$ cat src/rtl/aes_pkg.sv
// Shared AES definitions: widths, GF(2^8) constant multipliers, engine FSM states.
package aes_pkg;

    localparam int BYTE     = 8;
    localparam int WORD     = 32;
    localparam int SENTENCE = 128;

    typedef enum logic [1:0] {
        ST_IDLE = 2'd0,
        ST_RUN  = 2'd1,
        ST_DONE = 2'd2
    } fsm_e;

    // Multiply by x in GF(2^8) modulo x^8+x^4+x^3+x+1.
    function automatic logic [BYTE-1:0] xtime(input logic [BYTE-1:0] x);
        return {x[6:0], 1'b0} ^ (x[7] ? 8'h1b : 8'h00);
    endfunction

    // Constant multiply built from xtime chains; covers every MixColumns coefficient.
    function automatic logic [BYTE-1:0] gf_mul_const(input logic [BYTE-1:0] x,
                                                     input logic [BYTE-1:0] c);
        logic [BYTE-1:0] x2, x4, x8;
        x2 = xtime(x);
        x4 = xtime(x2);
        x8 = xtime(x4);
        case (c)
            8'h01:   return x;
            8'h02:   return x2;
            8'h03:   return x2 ^ x;
            8'h09:   return x8 ^ x;
            8'h0b:   return x8 ^ x2 ^ x;
            8'h0d:   return x8 ^ x4 ^ x;
            8'h0e:   return x8 ^ x4 ^ x2;
            default: return 8'h00;
        endcase
    endfunction

endpackage

$ cat src/rtl/gf_mix_column.sv
// Combinational single-column mixer, forward or inverse MixColumns.
module gf_mix_column
    import aes_pkg::*;
(
    input  logic [WORD-1:0] col_in,
    input  logic            inv,
    output logic [WORD-1:0] col_out
);

    // Row 0 coefficients; row r is row 0 rotated right by r. Index 3 pairs with b0 (MSB).
    localparam logic [3:0][BYTE-1:0] FWD_ROW0 = {8'h02, 8'h03, 8'h01, 8'h01};
    localparam logic [3:0][BYTE-1:0] INV_ROW0 = {8'h0e, 8'h0b, 8'h0d, 8'h09};

    logic [3:0][BYTE-1:0] b;
    logic [3:0][BYTE-1:0] row0;
    logic [3:0][BYTE-1:0] o;

    assign b       = col_in;
    assign row0    = inv ? INV_ROW0 : FWD_ROW0;
    assign col_out = o;

    // Each output byte r is the XOR of b_j * row0[(j - r) mod 4].
    always_comb begin
        o = '0;
        for (int r = 0; r < 4; r++) begin
            for (int j = 0; j < 4; j++) begin
                o[3-r] = o[3-r] ^ gf_mul_const(b[3-j], row0[3-((j-r+4)%4)]);
            end
        end
    end

endmodule

$ cat src/rtl/mix_columns_seq.sv
// Sequential MixColumns engine: one state per handshake, COLS_PER_CYCLE columns per clock.
module mix_columns_seq
    import aes_pkg::*;
#(
    parameter int COLS_PER_CYCLE = 1
) (
    input  logic                clk,
    input  logic                rst_n,
    input  logic                inValid,
    output logic                inReady,
    input  logic [SENTENCE-1:0] inpt,
    input  logic                inv,
    output logic                outValid,
    input  logic                outReady,
    output logic [SENTENCE-1:0] oupt,
    output logic                busy
);

    generate
        if (!(COLS_PER_CYCLE == 1 || COLS_PER_CYCLE == 2 || COLS_PER_CYCLE == 4)) begin : g_bad_cfg
            $error("mix_columns_seq: COLS_PER_CYCLE must be 1, 2 or 4");
        end
    endgenerate

    // A step of 4 truncates to 0, so col_idx stays 0 and the single RUN cycle is also the last.
    localparam logic [1:0] STEP     = 2'(COLS_PER_CYCLE);
    localparam logic [1:0] LAST_IDX = 2'(4 - COLS_PER_CYCLE);

    fsm_e                  fsm_q;
    logic [1:0]            col_idx;
    logic [3:0][WORD-1:0]  state_q;   // index 3 holds column 0
    logic [3:0][WORD-1:0]  state_d;
    logic                  mode_q;

    logic [COLS_PER_CYCLE-1:0][WORD-1:0] mix_in;
    logic [COLS_PER_CYCLE-1:0][WORD-1:0] mix_out;
    logic [COLS_PER_CYCLE-1:0][1:0]      slot;

    // One mixer per lane; lane g works on column col_idx+g, stored at packed index ~(col_idx+g).
    for (genvar g = 0; g < COLS_PER_CYCLE; g++) begin : g_lane
        assign slot[g]   = ~(col_idx + 2'(g));
        assign mix_in[g] = state_q[slot[g]];
        gf_mix_column u_mix (
            .col_in  (mix_in[g]),
            .inv     (mode_q),
            .col_out (mix_out[g])
        );
    end

    // Write the mixed group back in place; other columns pass through.
    always_comb begin
        state_d = state_q;
        for (int g = 0; g < COLS_PER_CYCLE; g++) begin
            state_d[slot[g]] = mix_out[g];
        end
    end

    // Control FSM, column counter, state and mode registers.
    always_ff @(posedge clk or negedge rst_n) begin
        if (!rst_n) begin
            fsm_q   <= ST_IDLE;
            col_idx <= 2'd0;
            state_q <= '0;
            mode_q  <= 1'b0;
        end else begin
            case (fsm_q)
                ST_IDLE: begin
                    if (inValid) begin
                        state_q <= inpt;
                        mode_q  <= inv;
                        col_idx <= 2'd0;
                        fsm_q   <= ST_RUN;
                    end
                end
                ST_RUN: begin
                    state_q <= state_d;
                    col_idx <= col_idx + STEP;
                    if (col_idx == LAST_IDX) fsm_q <= ST_DONE;
                end
                ST_DONE: begin
                    if (outReady) fsm_q <= ST_IDLE;
                end
                default: fsm_q <= ST_IDLE;
            endcase
        end
    end

    assign inReady  = (fsm_q == ST_IDLE);
    assign outValid = (fsm_q == ST_DONE);
    assign busy     = (fsm_q == ST_RUN) || (fsm_q == ST_DONE);
    assign oupt     = state_q;

endmodule

$ cat config.mk
export PLATFORM = ihp-sg13g2
export DESIGN_NAME = mix_columns_seq
export DESIGN_NICKNAME = d
export VERILOG_FILES = /design/src/rtl/aes_pkg.sv /design/src/rtl/gf_mix_column.sv /design/src/rtl/mix_columns_seq.sv
export SDC_FILE = /design/constraint.sdc
export NUM_CORES = 1
export LEC_CHECK = 0
export BUFFER_PORTS_ARGS = -buffer_cell sg13g2_buf_2
export CAP_MARGIN = 20
export CORE_MARGIN = 24
export CORE_UTILIZATION = 35
export CTS_BUF_LIST = sg13g2_buf_8
export DETAILED_ROUTE_END_ITERATION = 10
export GPL_TIMING_DRIVEN = 0
export PLACE_DENSITY = 0.65
export SLEW_MARGIN = 40
export SYNTH_ARGS = -nofsm -noshare
export SYNTH_HDL_FRONTEND = slang
export SYNTH_SLANG_ARGS = --single-unit
$ cat constraint.sdc
create_clock -name clk -period 5.7 [get_ports clk]
set_input_delay 1.425 -clock clk [delete_from_list [all_inputs] [get_ports clk]]
set_output_delay 1.425 -clock clk [all_outputs]
set_load 0.03 [all_outputs]
==> summary.md, run 1 <==
| Metric | Value |
|---|---|
| Global-route wire length before repair | `83.1 mm` |
| Capture endpoint of the worst hold path | `oupt[106]` |
| Delay-heaviest family, CP | `buffers and inverters` |
| Total wirelength of the detailed-routed design | `61.0 mm` |
| Pin count of the biggest net entering global routing | `17` |
| Final antenna diode count | `0` |
| TritonRoute pass-1 iters | `5` |
| Inserted Clock Buffers | `49` |
| Via count of the first global-routing pass | `9,417` |
| Vertical die dimension | `263 um` |
| Hold WC Path Type | `flip-flop to flip-flop` |
| Sequential-to-total area share from yosys stat | `0.401` |
| Post-synthesis cell type count | `30` |
| Mapped cell area | `between 0.015 and 0.02 sq mm` |
| Status | `complete, but fails checks` |
| Post-CTS repair timing setup buffer count | `0` |
| Hold buffers post-CTS | `0` |
| Residual DRC | `0` |
| Global placement routability congestion | `0.576` |
| Kind of end point of the critical path | `flip-flop` |
| Cell with the biggest individual delay on the critical path | `mux4_1` |
| Slew at the pin closest to its max-slew limit | `0.499 ns` |
| Worst-case clock skew | `around 0.011 ns` |
| R2R cell count | `16` |
| Worst Hold Depth | `2` |
| Worst Setup Path Type | `flip-flop to flip-flop` |
| CTS tree | `done` |
| Die X | `263 um` |
| Launching point of the worst reg2reg path | `col_idx[1]` |
| Net Count, Synth | `1,080` |
| Total congestion overflow after global routing | `0` |
| Setup Viol. Count Final | `0` |
| NumNets Final | `between 1,000 and 1,500` |
| Final HPWL from detailed placement | `50.1 mm` |
| RR Endpoint | `oupt[4]` |
| WP depth | `16` |
| Most used standard cell by instance count after synthesis | `xnor2_1` |
| Full die area | `0.0694 sq mm` |
| Most frequent cells after synthesis | `xnor2_1 (157), dfrbpq_1 (133), a22oi_1 (128)` |
| Deepest clock path buffer count | `3` |
| Post-Syn Instances | `947` |
| Buffer type at the clock tree root | `buf_8` |
| Clock sinks | `133` |
| Source-to-sink clock delay at the later pin of the worst-skew pair | `0.31 ns` |
| Number of well taps | `0` |
| Maximum level of the CTS H-tree | `5` |
| Hold Fails Final Rpt | `0` |
| Main area contributors after synthesis | `dfrbpq_1 (40%), xnor2_1 (14%), a22oi_1 (8.6%)` |
| Vias per inst | `just under 7` |
| Post-route setup TNS | `0 ns` |
| # port buffers | `263` |
| Metal3 routed WL | `29.3 mm` |
| Worst slew slack as a fraction of its limit | `0.801` |
| WL per Instance | `approximately 45 um` |
| Slew Viols, Final | `0` |
| GR Util All Layers | `0.113` |
| Violations in the final reports | `max-fanout violations` |
| Average cell area after synthesis | `17.1 sq um` |
| Floorplan Core Area | `0.0455 sq mm` |
| Primary flip-flop cell chosen by synthesis mapping | `dfrbpq_1` |
| Wire length on Metal2 | `27.8 mm` |
| Initial cell density of the core | `0.357` |
| Count of maximum capacitance violations | `0` |
| Initial antenna violation count | `0` |
| Worst reg-to-reg setup slack | `1.72 ns` |
| Cell type contributing the most total cell area after synthesis | `dfrbpq_1` |
| Worst Hold Launch | `oupt[106]` |
| Fraction of post-synthesis cell area in the top cell type by area | `0.401` |
| Critical path, cell by cell | `buf_2 > buf_8 > buf_1 > buf_8 > buf_1 > buf_4 > buf_1 > mux4_1 > xnor2_1 > xnor2_1 > xnor2_1 > xnor2_1 > buf_2 > buf_1 > a21o_1 > nand3_1` |
| Total number of placement rows | `56` |
| Worst-path fanout max | `8` |
| Total via count after detailed routing | `9,268` |
| Synthesis-to-finish area growth | `25.7%` |
| Clock transition time at the flip-flop clock pins of the worst setup and hold paths | `0.03 ns` |
| Crit share post-route | `0.697` |
| Length of routed Metal4 wiring | `3.80 mm` |
| Unrepaired setup endpoints after global routing | `no` |
| 1st-iter DRT viols | `647` |
| Warnings, synthesis | `1` |
| Post-synthesis register bit count | `133` |
| Cells resized by post-CTS repair | `0` |
| Time the final worst path needs with I/O delays and setup | `approximately 4 ns` |
| Count of antenna-violating nets left after detailed routing | `0` |
| Slowest Stage Delay on Critical Path | `about 0.46 ns` |
| Startpoint type of the worst setup path | `flip-flop` |
| Crit path DAT | `4.15 ns` |
| Buffers plus inverters on the worst setup path | `9` |
| Proportion of layout cells with a drive suffix above 1 | `0.250` |
| Required time at the endpoint of the critical path | `5.88 ns` |
| Max-fanout violation count | `1` |
| Maximum frequency from static timing analysis | `between 200 and 300 MHz` |
| Io pins | `264` |
area by class of cell:
cell class / count / area [sq um]
Inverter: 19 / 103
Clock inverter: 5 / 27.2
Clock buffer: 49 / 1160
Sequential cell: 133 / 6520
Multi-Input combinational cell: 708 / 8830
Buffer: 87 / 793
Fill cell: 2835 / 25100
Timing Repair Buffer: 346 / 2990
worst max path at each step:
stage          endpoint  startpoint
4_1_cts         oupt[4]  col_idx[1]
5_1_grt         oupt[4]  col_idx[1]
3_5_place_dp    oupt[4]  col_idx[1]
2_1_floorplan  oupt[50]     inValid
3_3_place_gp   oupt[58]       rst_n
6_report        oupt[4]  col_idx[1]
cell usage in the layout, fill, tap and decap left out:
master    synthesis  final
or3_1             2      2
buf_1            63    146
or2_1             3      3
a21o_1           22     22
o21ai_1          92     92
nand4_1          20     20
a22oi_1         128    128
a221oi_1          1      1
nor4_2            1      1
and3_1            2      2
a21oi_1           5      5
dfrbpq_1        133    133
buf_2            17    280
buf_4             3      3
nand2_1          77     77
nand3_1          40     40
xnor2_1         157    157
buf_16            2      2
mux2_1           19     19
xor2_1           37     37
nor2b_1           1      1
nor2_1           36     36
buf_8             2     51
and4_1            2      2
inv_1            19     24
and2_1            9      9
nand3b_1         16     16
nand2b_1          4      4
mux4_1           32     32
nor3_1            2      2
state kept, by name (all words and copies together) (netlist names):
| name | cells |
|---|---|
| fsm_q | 2 |
| mode_q | 1 |
| col_idx | 2 |
| oupt | 128 |
per-stage QoR:
| stage | hold slack, ns | instance area [sq um] | util | setup slack, ns | std cells |
|---|---|---|---|---|---|
| after global routing | 0.350 | 20400 | 0.448 | 1.51 | 1347 |
| after floorplan | 0.325 | 16200 | - | 3.49 | 947 |
| after CTS | 0.331 | 20400 | 0.448 | 1.73 | 1347 |
| final | 0.332 | 20400 | 0.448 | 1.72 | 1347 |
| after global placement | 0.317 | 18600 | 0.409 | 2.30 | 1210 |
| after detailed placement | 0.324 | 19200 | 0.422 | 1.75 | 1293 |
routing by layer:
metal / vias to the layer above / share of wire / GRT usage
Metal1: 4348 / - / -
Metal2: 4500 / 0.46 / 0.253
Metal3: 409 / 0.48 / 0.194
Metal4: 11 / 0.062 / 0.00994
Metal5: - / 0.00093 / 0
worst min-delay path, cell delays in order, from the launching register on:
cell	delay, ns
dfrbpq_1	0.19
a22oi_1	0.07
o21ai_1	0.04
cell families (layout without fill, tap and decap cells):
kind of cell              Yosys count  count (layout)  share of synthesized area
AOI/OAI and AO/OA                 248             248                      0.158
and+or+nand+nor                   215             215                      0.116
xor gates and xnor gates          194             194                      0.173
DFF                               133             133                      0.401
buffers and inverters             106             506                     0.0552
muxes                              51              51                     0.0964
Power of run 1 is not shown: default switching activity piles up to over one toggle a cycle in this logic, so the estimate is an artifact.
==> run 2, diff against run 1 <==
--- a/config.mk
+++ b/config.mk
@@ -5,6 +5,7 @@
 export SDC_FILE = /design/constraint.sdc
 export NUM_CORES = 1
 export LEC_CHECK = 0
+export ABC_AREA = 1
 export BUFFER_PORTS_ARGS = -buffer_cell sg13g2_buf_2
 export CAP_MARGIN = 20
 export CORE_MARGIN = 24
@@ -12,7 +13,7 @@
 export CTS_BUF_LIST = sg13g2_buf_8
 export DETAILED_ROUTE_END_ITERATION = 10
 export GPL_TIMING_DRIVEN = 0
-export PLACE_DENSITY = 0.65
+export PLACE_DENSITY = 0.64
 export SLEW_MARGIN = 40
 export SYNTH_ARGS = -nofsm -noshare
 export SYNTH_HDL_FRONTEND = slang
==> constraint.sdc (replaced) <==
create_clock -name clk -period 3.7 [get_ports clk]
set_input_delay 0.925 -clock clk [delete_from_list [all_inputs] [get_ports clk]]
set_output_delay 0.925 -clock clk [all_outputs]
set_load 0.03 [all_outputs]
==> run 2 against run 1 <==
The flow still finishes with violations (max-fanout violations). Sequential share of layout area down 3.3 points. Critical path depth up 2. First-iteration DRC count up 76%. Area after synthesis up 14%. Clock skew up 0.0018 ns. Routed wire length up 21%. Via count up 28%. Flip-flop and latch count unchanged. Core utilization down 1.1 points. Global-route usage up 1.0 points. Synthesized cell count up 46%. Hold slack better by 0.014 ns.
==> summary.md, run 2 <==
| Metric | Value |
|---|---|
| Setup Viol. Count Final | `0 (unchanged)` |
| Residual DRC | `0 (unchanged)` |
| Most heavily used metal layer in global routing | `Metal2` |
| 1st-iter DRT viols | `1,136 (+76%)` |
| Complex-gate fraction of the synthesized area | `0.118 (-0.0394)` |
| Net Count, Synth | `1,517 (+40%)` |
| Sequential-to-total area share from yosys stat | `0.353 (-0.0486)` |
| Kind of end point of the critical path | `flip-flop` |
| Full die area | `0.0771 sq mm (+11%)` |
| Final cell count without fillers | `1,792 (+33%)` |
| Slew at the pin closest to its max-slew limit | `0.514 ns (+0.0155 ns)` |
| Number of well taps | `0 (unchanged)` |
| Time the final worst path needs with I/O delays and setup | `3.52 ns (-0.456 ns)` |
| Maximum frequency from static timing analysis | `284 MHz (+13%)` |
| Filler Cells Inserted | `3,289 (+16%)` |
| Post-Syn Instances | `1,384 (+46%)` |
| Number of flip-flops under the largest register name | `128 (unchanged)` |
| GR Util All Layers | `0.123 (+0.0101)` |
| Proportion of layout cells with a drive suffix above 1 | `0.218 (-0.0326)` |
| Leading cell type in the layout, fill and taps excluded | `nand2_1` |
| Worst-path fanout max | `8 (unchanged)` |
| Metal3 Track Usage GR | `0.215 (+0.0205)` |
| Initial antenna violation count | `0 (unchanged)` |
| Most used cells in the layout excluding fill and tap cells | `nand2_1 (443), buf_2 (275), xnor2_1 (195)` |
| Final antenna diode count | `0 (unchanged)` |
| Worst Setup Path Type | `flip-flop to flip-flop` |
| Worst-case clock skew | `0.0130 ns (+0.00181 ns)` |
| Placed instance count | `1,734 (+34%)` |
| Vertical die dimension | `278 um (+5.5%)` |
| Initial cell density of the core | `0.355 (-0.00165)` |
| Source-to-sink clock delay at the later pin of the worst-skew pair | `0.31 ns (about the same)` |
| Startpoint type of the worst setup path | `flip-flop` |
| Average cell area after synthesis | `13.3 sq um (-22%)` |
| Global-route wire length before repair | `101 mm (+21%)` |
| Total wirelength of the detailed-routed design | `74.1 mm (+21%)` |
| Worst Hold Depth | `2 (unchanged)` |
| Inserted Clock Buffers | `49 (unchanged)` |
| Total via count after detailed routing | `11,900 (+28%)` |
| Unrepaired setup endpoints after global routing | `no` |
| Core Util, Final | `0.438 (-0.0108)` |
| Length of routed Metal4 wiring | `6.53 mm (+72%)` |
| Primary flip-flop cell chosen by synthesis mapping | `dfrbpq_1` |
| Global routing Metal4 resource utilization | `0.00887 (-0.00107)` |
| Io pins | `264 (unchanged)` |
| Hold WC Path Type | `flip-flop to flip-flop` |
| Post-synthesis cell type count | `30 (unchanged)` |
| Hold Fails Final Rpt | `0 (unchanged)` |
| Metal3 routed WL | `35.4 mm (+20%)` |
| Die X | `278 um (+5.5%)` |
| NumNets Final | `1,922 (+30%)` |
| Crit path DAT | `3.71 ns (-0.44 ns)` |
| Count of antenna-violating nets left after detailed routing | `0 (unchanged)` |
| Most frequent cells after synthesis | `nand2_1 (443), xnor2_1 (195), a22oi_1 (146)` |
| Crit share post-route | `0.951 (+0.254)` |
| Status | `complete, but fails checks` |
| Synthesis-to-finish area growth | `23.2%` |
| Final worst hold slack | `0.347 ns (+0.0145 ns)` |
| Total number of placement rows | `60 (+7.1%)` |
| Via count of the first global-routing pass | `11,400 (+21%)` |
| Cell type contributing the most total cell area after synthesis | `dfrbpq_1` |
| Mapped cell area | `0.0185 sq mm (+14%)` |
| Clock transition time at the flip-flop clock pins of the worst setup and hold paths | `0.03 ns (about the same)` |
| Worst reg-to-reg setup slack | `0.18 ns (-1.54 ns)` |
| Final HPWL from detailed placement | `61.6 mm (+23%)` |
| Slew Viols, Final | `0 (unchanged)` |
| CTS tree | `done` |
| Deepest clock path buffer count | `3 (unchanged)` |
| Fraction of synthesized cell area in xor and xnor cells | `0.171 (-0.00295)` |
| Fraction of post-synthesis cell area in the top cell type by area | `0.353 (-0.0486)` |
| Max-fanout violation count | `1 (unchanged)` |
| Clock sinks | `133 (unchanged)` |
| Pin count of the biggest net entering global routing | `17 (unchanged)` |
| Main area contributors after synthesis | `dfrbpq_1 (35%), nand2_1 (17%), xnor2_1 (15%)` |
| Warnings, synthesis | `1 (unchanged)` |
| Vias per inst | `6.64 (-3.6%)` |
| Count of maximum capacitance violations | `0 (unchanged)` |
| Maximum level of the CTS H-tree | `5 (unchanged)` |
| Required time at the endpoint of the critical path | `3.89 ns (-1.99 ns)` |
| Simple logic cell fraction of the synthesized area | `0.289 (+0.173)` |
| R2R cell count | `18 (+2)` |
| # port buffers | `263 (unchanged)` |
| TritonRoute pass-1 iters | `7 (+2)` |
| Dominant combinational cell family by area after synthesis | `simple AND/OR/NAND/NOR gates` |
| WL per Instance | `41.4 um (-8.7%)` |
| Wire length on Metal2 | `31.2 mm (+12%)` |
| Floorplan Core Area | `0.0520 sq mm (+14%)` |
| Multiplexer area fraction after synthesis | `0 (-0.0964)` |
| Global routing Metal2 resource utilization | `0.270 (+0.0170)` |
| Violations in the final reports | `max-fanout violations` |
| Most used standard cell by instance count after synthesis | `nand2_1` |
| Hold buffers post-CTS | `0 (unchanged)` |
| Global placement routability congestion | `0.600 (+4.1%)` |
| Buffer type at the clock tree root | `buf_8` |
| Post-synthesis register bit count | `133 (unchanged)` |
| Worst slew slack as a fraction of its limit | `0.795 (-0.00616)` |
| Total congestion overflow after global routing | `0 (unchanged)` |
run 2: cell count changes after synthesis, sizes merged, moves of 23 or more:
cell   change
nor2b     +23
o21ai     -53
mux4      -32
xnor2     +38
nand2    +386
nand3     +61
inv       +52
run 2: worst max-delay path, stage by stage (launching register included):
cell and delay, ns:
dfrbpq_1 0.21, buf_16 0.09, buf_1 0.26, inv_4 0.06
buf_1 0.18, nor2_2 0.38, buf_8 0.19, buf_1 0.35
a22oi_1 0.15, nand3_1 0.08, buf_1 0.23, xnor2_1 0.19
inv_1 0.12, nand2_1 0.14, inv_1 0.14, a21oi_1 0.14
xnor2_1 0.30, nand2_1 0.12, nand2_1 0.05
run 2: through the flow:
step | TNS (ns) | setup slack (ns) | area [sq um]
final | 0 | 0.181 | 22800
after global routing | 0 | 0.0456 | 22800
after CTS | 0 | 0.106 | 22800
after detailed placement | -3.33 | -0.312 | 21500
after global placement | 0 | 0.766 | 20900
after floorplan | 0 | 1.87 | 18500
run 2: per-layer routing:
| layer | part of all wire | vias up |
|---|---|---|
| Metal2 | 0.42 | 5589 |
| Metal3 | 0.48 | 764 |
| Metal5 | 0.014 | - |
| Metal4 | 0.088 | 73 |
| Metal1 | - | 5464 |
run 2: path summary, 6_finish.rpt:
path,from,endpoint
setup / recovery,col_idx[1],oupt[41]
hold / removal,oupt[80],oupt[80]
setup reg to reg,col_idx[1],oupt[41]
hold reg to reg,oupt[80],oupt[80]
max in group asynchronous,rst_n,oupt[46]
min in group asynchronous,rst_n,oupt[97]
run 2: area by class of cell:
| type | instances | area (sq um) | share of cell area |
|---|---|---|---|
| Buffer | 79 | 876 | 0.0385 |
| Multi-Input combinational cell | 1101 | 10700 | 0.469 |
| Sequential cell | 133 | 6520 | 0.286 |
| Clock inverter | 5 | 27.2 | 0.00120 |
| Clock buffer | 49 | 1160 | 0.0508 |
| Timing Repair Buffer | 354 | 3110 | 0.137 |
| Inverter | 71 | 403 | 0.0177 |
run 2: logic make-up after synthesis:
logic type / Yosys count
AND/OR/NAND/NOR: 672
XOR/XNOR: 217
AO/OA/AOI/OAI: 212
buffers and inverters: 150
flip-flops: 133
run 2: timing repair:
| item | CTS | global route |
|---|---|---|
| resized for setup | 1 | 3 |
| endpoints found under the setup margin | 27 | 62 |
| setup buffers | 4 | 0 |
| pin swaps | 4 | 0 |
Power of run 2 is left out for the same reason.
==> run 3, diff against run 2 <==
--- a/config.mk
+++ b/config.mk
@@ -8,12 +8,14 @@
 export ABC_AREA = 1
 export BUFFER_PORTS_ARGS = -buffer_cell sg13g2_buf_2
 export CAP_MARGIN = 20
+export CELL_PAD_IN_SITES_DETAIL_PLACEMENT = 1
+export CELL_PAD_IN_SITES_GLOBAL_PLACEMENT = 1
 export CORE_MARGIN = 24
 export CORE_UTILIZATION = 35
 export CTS_BUF_LIST = sg13g2_buf_8
 export DETAILED_ROUTE_END_ITERATION = 10
 export GPL_TIMING_DRIVEN = 0
-export PLACE_DENSITY = 0.64
+export PLACE_DENSITY = 0.79
 export SLEW_MARGIN = 40
 export SYNTH_ARGS = -nofsm -noshare
 export SYNTH_HDL_FRONTEND = slang
==> run 3 against run 2 <==
The run still ends with max-fanout violations unresolved. Sequential share of layout area decreased by 0.22 points. Clock skew decreased by 0.0018 ns. Non-clock buffer count increased by 13. Hold slack improved by 0.0043 ns. Maximum frequency decreased by 0.12%. Register-to-register slack about the same. Highest routed layer unchanged. Worst setup slack got worse by 0.0043 ns. Die area unchanged.
==> summary.md, run 3 (synthesized netlist as in run 2, its figures left out) <==
| Metric | Value |
|---|---|
| Final antenna diode count | `0 (unchanged)` |
| Filler Cells Inserted | `3,896 (+18%)` |
| Worst reg-to-reg setup slack | `0.18 ns (about the same)` |
| Worst-case clock skew | `0.0112 ns (-0.00182 ns)` |
| Slowest Stage Delay on Critical Path | `0.45 ns (+0.07 ns)` |
| Hold WC Path Type | `flip-flop to flip-flop` |
| Most used cells in the layout excluding fill and tap cells | `nand2_1 (443), buf_2 (278), xnor2_1 (195)` |
| Pin count of the biggest net entering global routing | `17 (unchanged)` |
| TritonRoute pass-1 iters | `5 (-2)` |
| Total number of placement rows | `60 (unchanged)` |
| Die X | `278 um (unchanged)` |
| Deepest clock path buffer count | `3 (unchanged)` |
| Time the final worst path needs with I/O delays and setup | `3.52 ns (+0.00425 ns)` |
| Area of the multi-input gates | `0.0107 sq mm (unchanged)` |
| Startpoint type of the worst setup path | `flip-flop` |
| Global placement routability congestion | `0.595 (-0.83%)` |
| Wire length on Metal2 | `35.0 mm (+12%)` |
| Setup Viol. Count Final | `0 (unchanged)` |
| Vertical die dimension | `278 um (unchanged)` |
| # port buffers | `263 (unchanged)` |
| Highest layer used for signal routing | `Metal5` |
| Vias per inst | `6.69 (+0.82%)` |
| Maximum level of the CTS H-tree | `5 (unchanged)` |
| Buffers plus inverters on the worst setup path | `9 (unchanged)` |
| Buffer type at the clock tree root | `buf_8` |
| 1st-iter DRT viols | `1,156 (+1.8%)` |
| CTS tree | `done` |
| Unrepaired setup endpoints after global routing | `no` |
| NumNets Final | `1,935 (+0.68%)` |
| Total via count after detailed routing | `12,100 (+1.6%)` |
| Number of well taps | `0 (unchanged)` |
| Leading cell type in the layout, fill and taps excluded | `nand2_1` |
| Slack of the critical path | `0.176 ns (-0.00425 ns)` |
| Launching point of the worst reg2reg path | `col_idx[0]` |
| Capture endpoint of the worst hold path | `oupt[80]` |
| R2R cell count | `20 (+2)` |
| Initial antenna violation count | `0 (unchanged)` |
| Proportion of layout cells with a drive suffix above 1 | `0.220 (+0.00286)` |
| Worst Setup Path Type | `flip-flop to flip-flop` |
| Clock transition time at the flip-flop clock pins of the worst setup and hold paths | `0.03 ns (about the same)` |
| Metal3 routed WL | `37.3 mm (+5.6%)` |
| Count of antenna-violating nets left after detailed routing | `0 (unchanged)` |
| Inserted Clock Buffers | `49 (unchanged)` |
| Worst-path fanout max | `8 (unchanged)` |
| Global-route wire length before repair | `109 mm (+7.7%)` |
| Final design instance area without fill | `0.0229 sq mm (+0.76%)` |
| Residual DRC | `0 (unchanged)` |
| Crit share post-route | `0.952 (+0.00115)` |
| Synthesis-to-finish area growth | `24.2%` |
| Status | `complete, but fails checks` |
| Crit path DAT | `3.70 ns (about the same)` |
| Final HPWL from detailed placement | `65.9 mm (+6.9%)` |
| Post-place instance area | `0.0215 sq mm (+0.10%)` |
| Io pins | `264 (unchanged)` |
| Full die area | `0.0771 sq mm (unchanged)` |
| RR Endpoint | `oupt[116]` |
| Cell with the biggest individual delay on the critical path | `nor4_2` |
| GR Util All Layers | `0.132 (+0.00949)` |
| Number of flip-flops under the largest register name | `128 (unchanged)` |
| Total congestion overflow after global routing | `0 (unchanged)` |
| Hold Fails Final Rpt | `0 (unchanged)` |
| Pre-CTS WS | `-0.363 ns (-0.0510 ns)` |
| Count of maximum capacitance violations | `0 (unchanged)` |
| Required time at the endpoint of the critical path | `3.88 ns (about the same)` |
| Critical path, cell by cell | `buf_16 > buf_1 > inv_4 > buf_8 > buf_1 > nand2_2 > buf_8 > buf_1 > nor2b_1 > nor4_2 > nand2_1 > nand3_1 > buf_2 > inv_1 > o21ai_1 > xor2_1 > nand2b_1 > nand2_2 > nand2_1 > nand2_1` |
| Initial cell density of the core | `0.355 (unchanged)` |
| Violations in the final reports | `max-fanout violations` |
| Max-fanout violation count | `1 (unchanged)` |
| Worst Hold Depth | `2 (unchanged)` |
| Maximum frequency from static timing analysis | `284 MHz (-0.12%)` |
| Source-to-sink clock delay at the later pin of the worst-skew pair | `0.31 ns (about the same)` |
| Worst slew slack as a fraction of its limit | `0.802 (+0.00744)` |
| Floorplan Core Area | `0.0520 sq mm (unchanged)` |
| WL per Instance | `44.3 um (+7.1%)` |
| Length of routed Metal4 wiring | `6.77 mm (+3.6%)` |
| Kind of end point of the critical path | `flip-flop` |
| Worst Hold Launch | `oupt[80]` |
| Slew Viols, Final | `0 (unchanged)` |
| Slew at the pin closest to its max-slew limit | `0.495 ns (-0.0187 ns)` |
| Delay-heaviest family, CP | `simple AND/OR/NAND/NOR gates` |
| Via count of the first global-routing pass | `12,000 (+5.0%)` |
| Area occupied by registers | `0.00652 sq mm (unchanged)` |
| Clock sinks | `133 (unchanged)` |
| Total wirelength of the detailed-routed design | `79.9 mm (+7.8%)` |
## run 3: cell count changes in the layout (fill, tap and decap cells not counted), sizes merged
cell  previous run  this run
buf            482       495
## run 3: worst max path at each step
stage	cells after the start	end	slack, ns	startpoint
after global routing	20	oupt[36]	0.08	col_idx[0]
after floorplan	7	oupt[92]	1.87	inValid
after CTS	20	oupt[30]	0.12	col_idx[0]
after global placement	1	oupt[33]	0.76	rst_n
after detailed placement	19	oupt[78]	-0.36	col_idx[0]
final	20	oupt[116]	0.18	col_idx[0]
## run 3: area by class of cell
class	count	share of cell area
multi-input cells	1101	0.466
flip-flops and latches	133	0.284
repair buffers	367	0.143
clock buffers	49	0.0504
plain buffers	79	0.0382
inverters	71	0.0176
clock inverters	5	0.00119
## run 3: what timing repair did
item / in CTS / in global routing
endpoints found under the setup margin: 50 / 36
endpoints found under the hold margin: 0 / 0
pin swaps: 4 / 5
hold buffers: 0 / 0
resized for setup: 3 / 2
setup buffers: 4 / 10
gates cloned: 0 / 0
## run 3: worst reg2reg max path, stage by stage (launching register included)
cell	delay [ns]
dfrbpq_1	0.21
buf_16	0.09
buf_1	0.24
inv_4	0.07
buf_8	0.08
buf_1	0.20
nand2_2	0.22
buf_8	0.14
buf_1	0.29
nor2b_1	0.13
nor4_2	0.45
nand2_1	0.17
nand3_1	0.07
buf_2	0.14
inv_1	0.12
o21ai_1	0.18
xor2_1	0.18
nand2b_1	0.11
nand2_2	0.15
nand2_1	0.08
nand2_1	0.05
## run 3: through the flow
stage	std cells	hold slack, ns	util	setup TNS [ns]
floorplan	1384	0.328	-	0
global placement	1647	0.315	0.401	0
detailed placement	1737	0.336	0.413	-4.70
CTS	1795	0.345	0.438	0
global route	1805	0.366	0.441	0
finish	1805	0.351	0.441	0
## run 3: metal layers
layer | track usage | vias to the layer above
Metal4 | 0.0113 | 35
Metal3 | 0.226 | 720
Metal5 | 0.00255 | -
Metal1 | - | 5495
Metal2 | 0.297 | 5825
Power of run 3 is left out for the same reason.
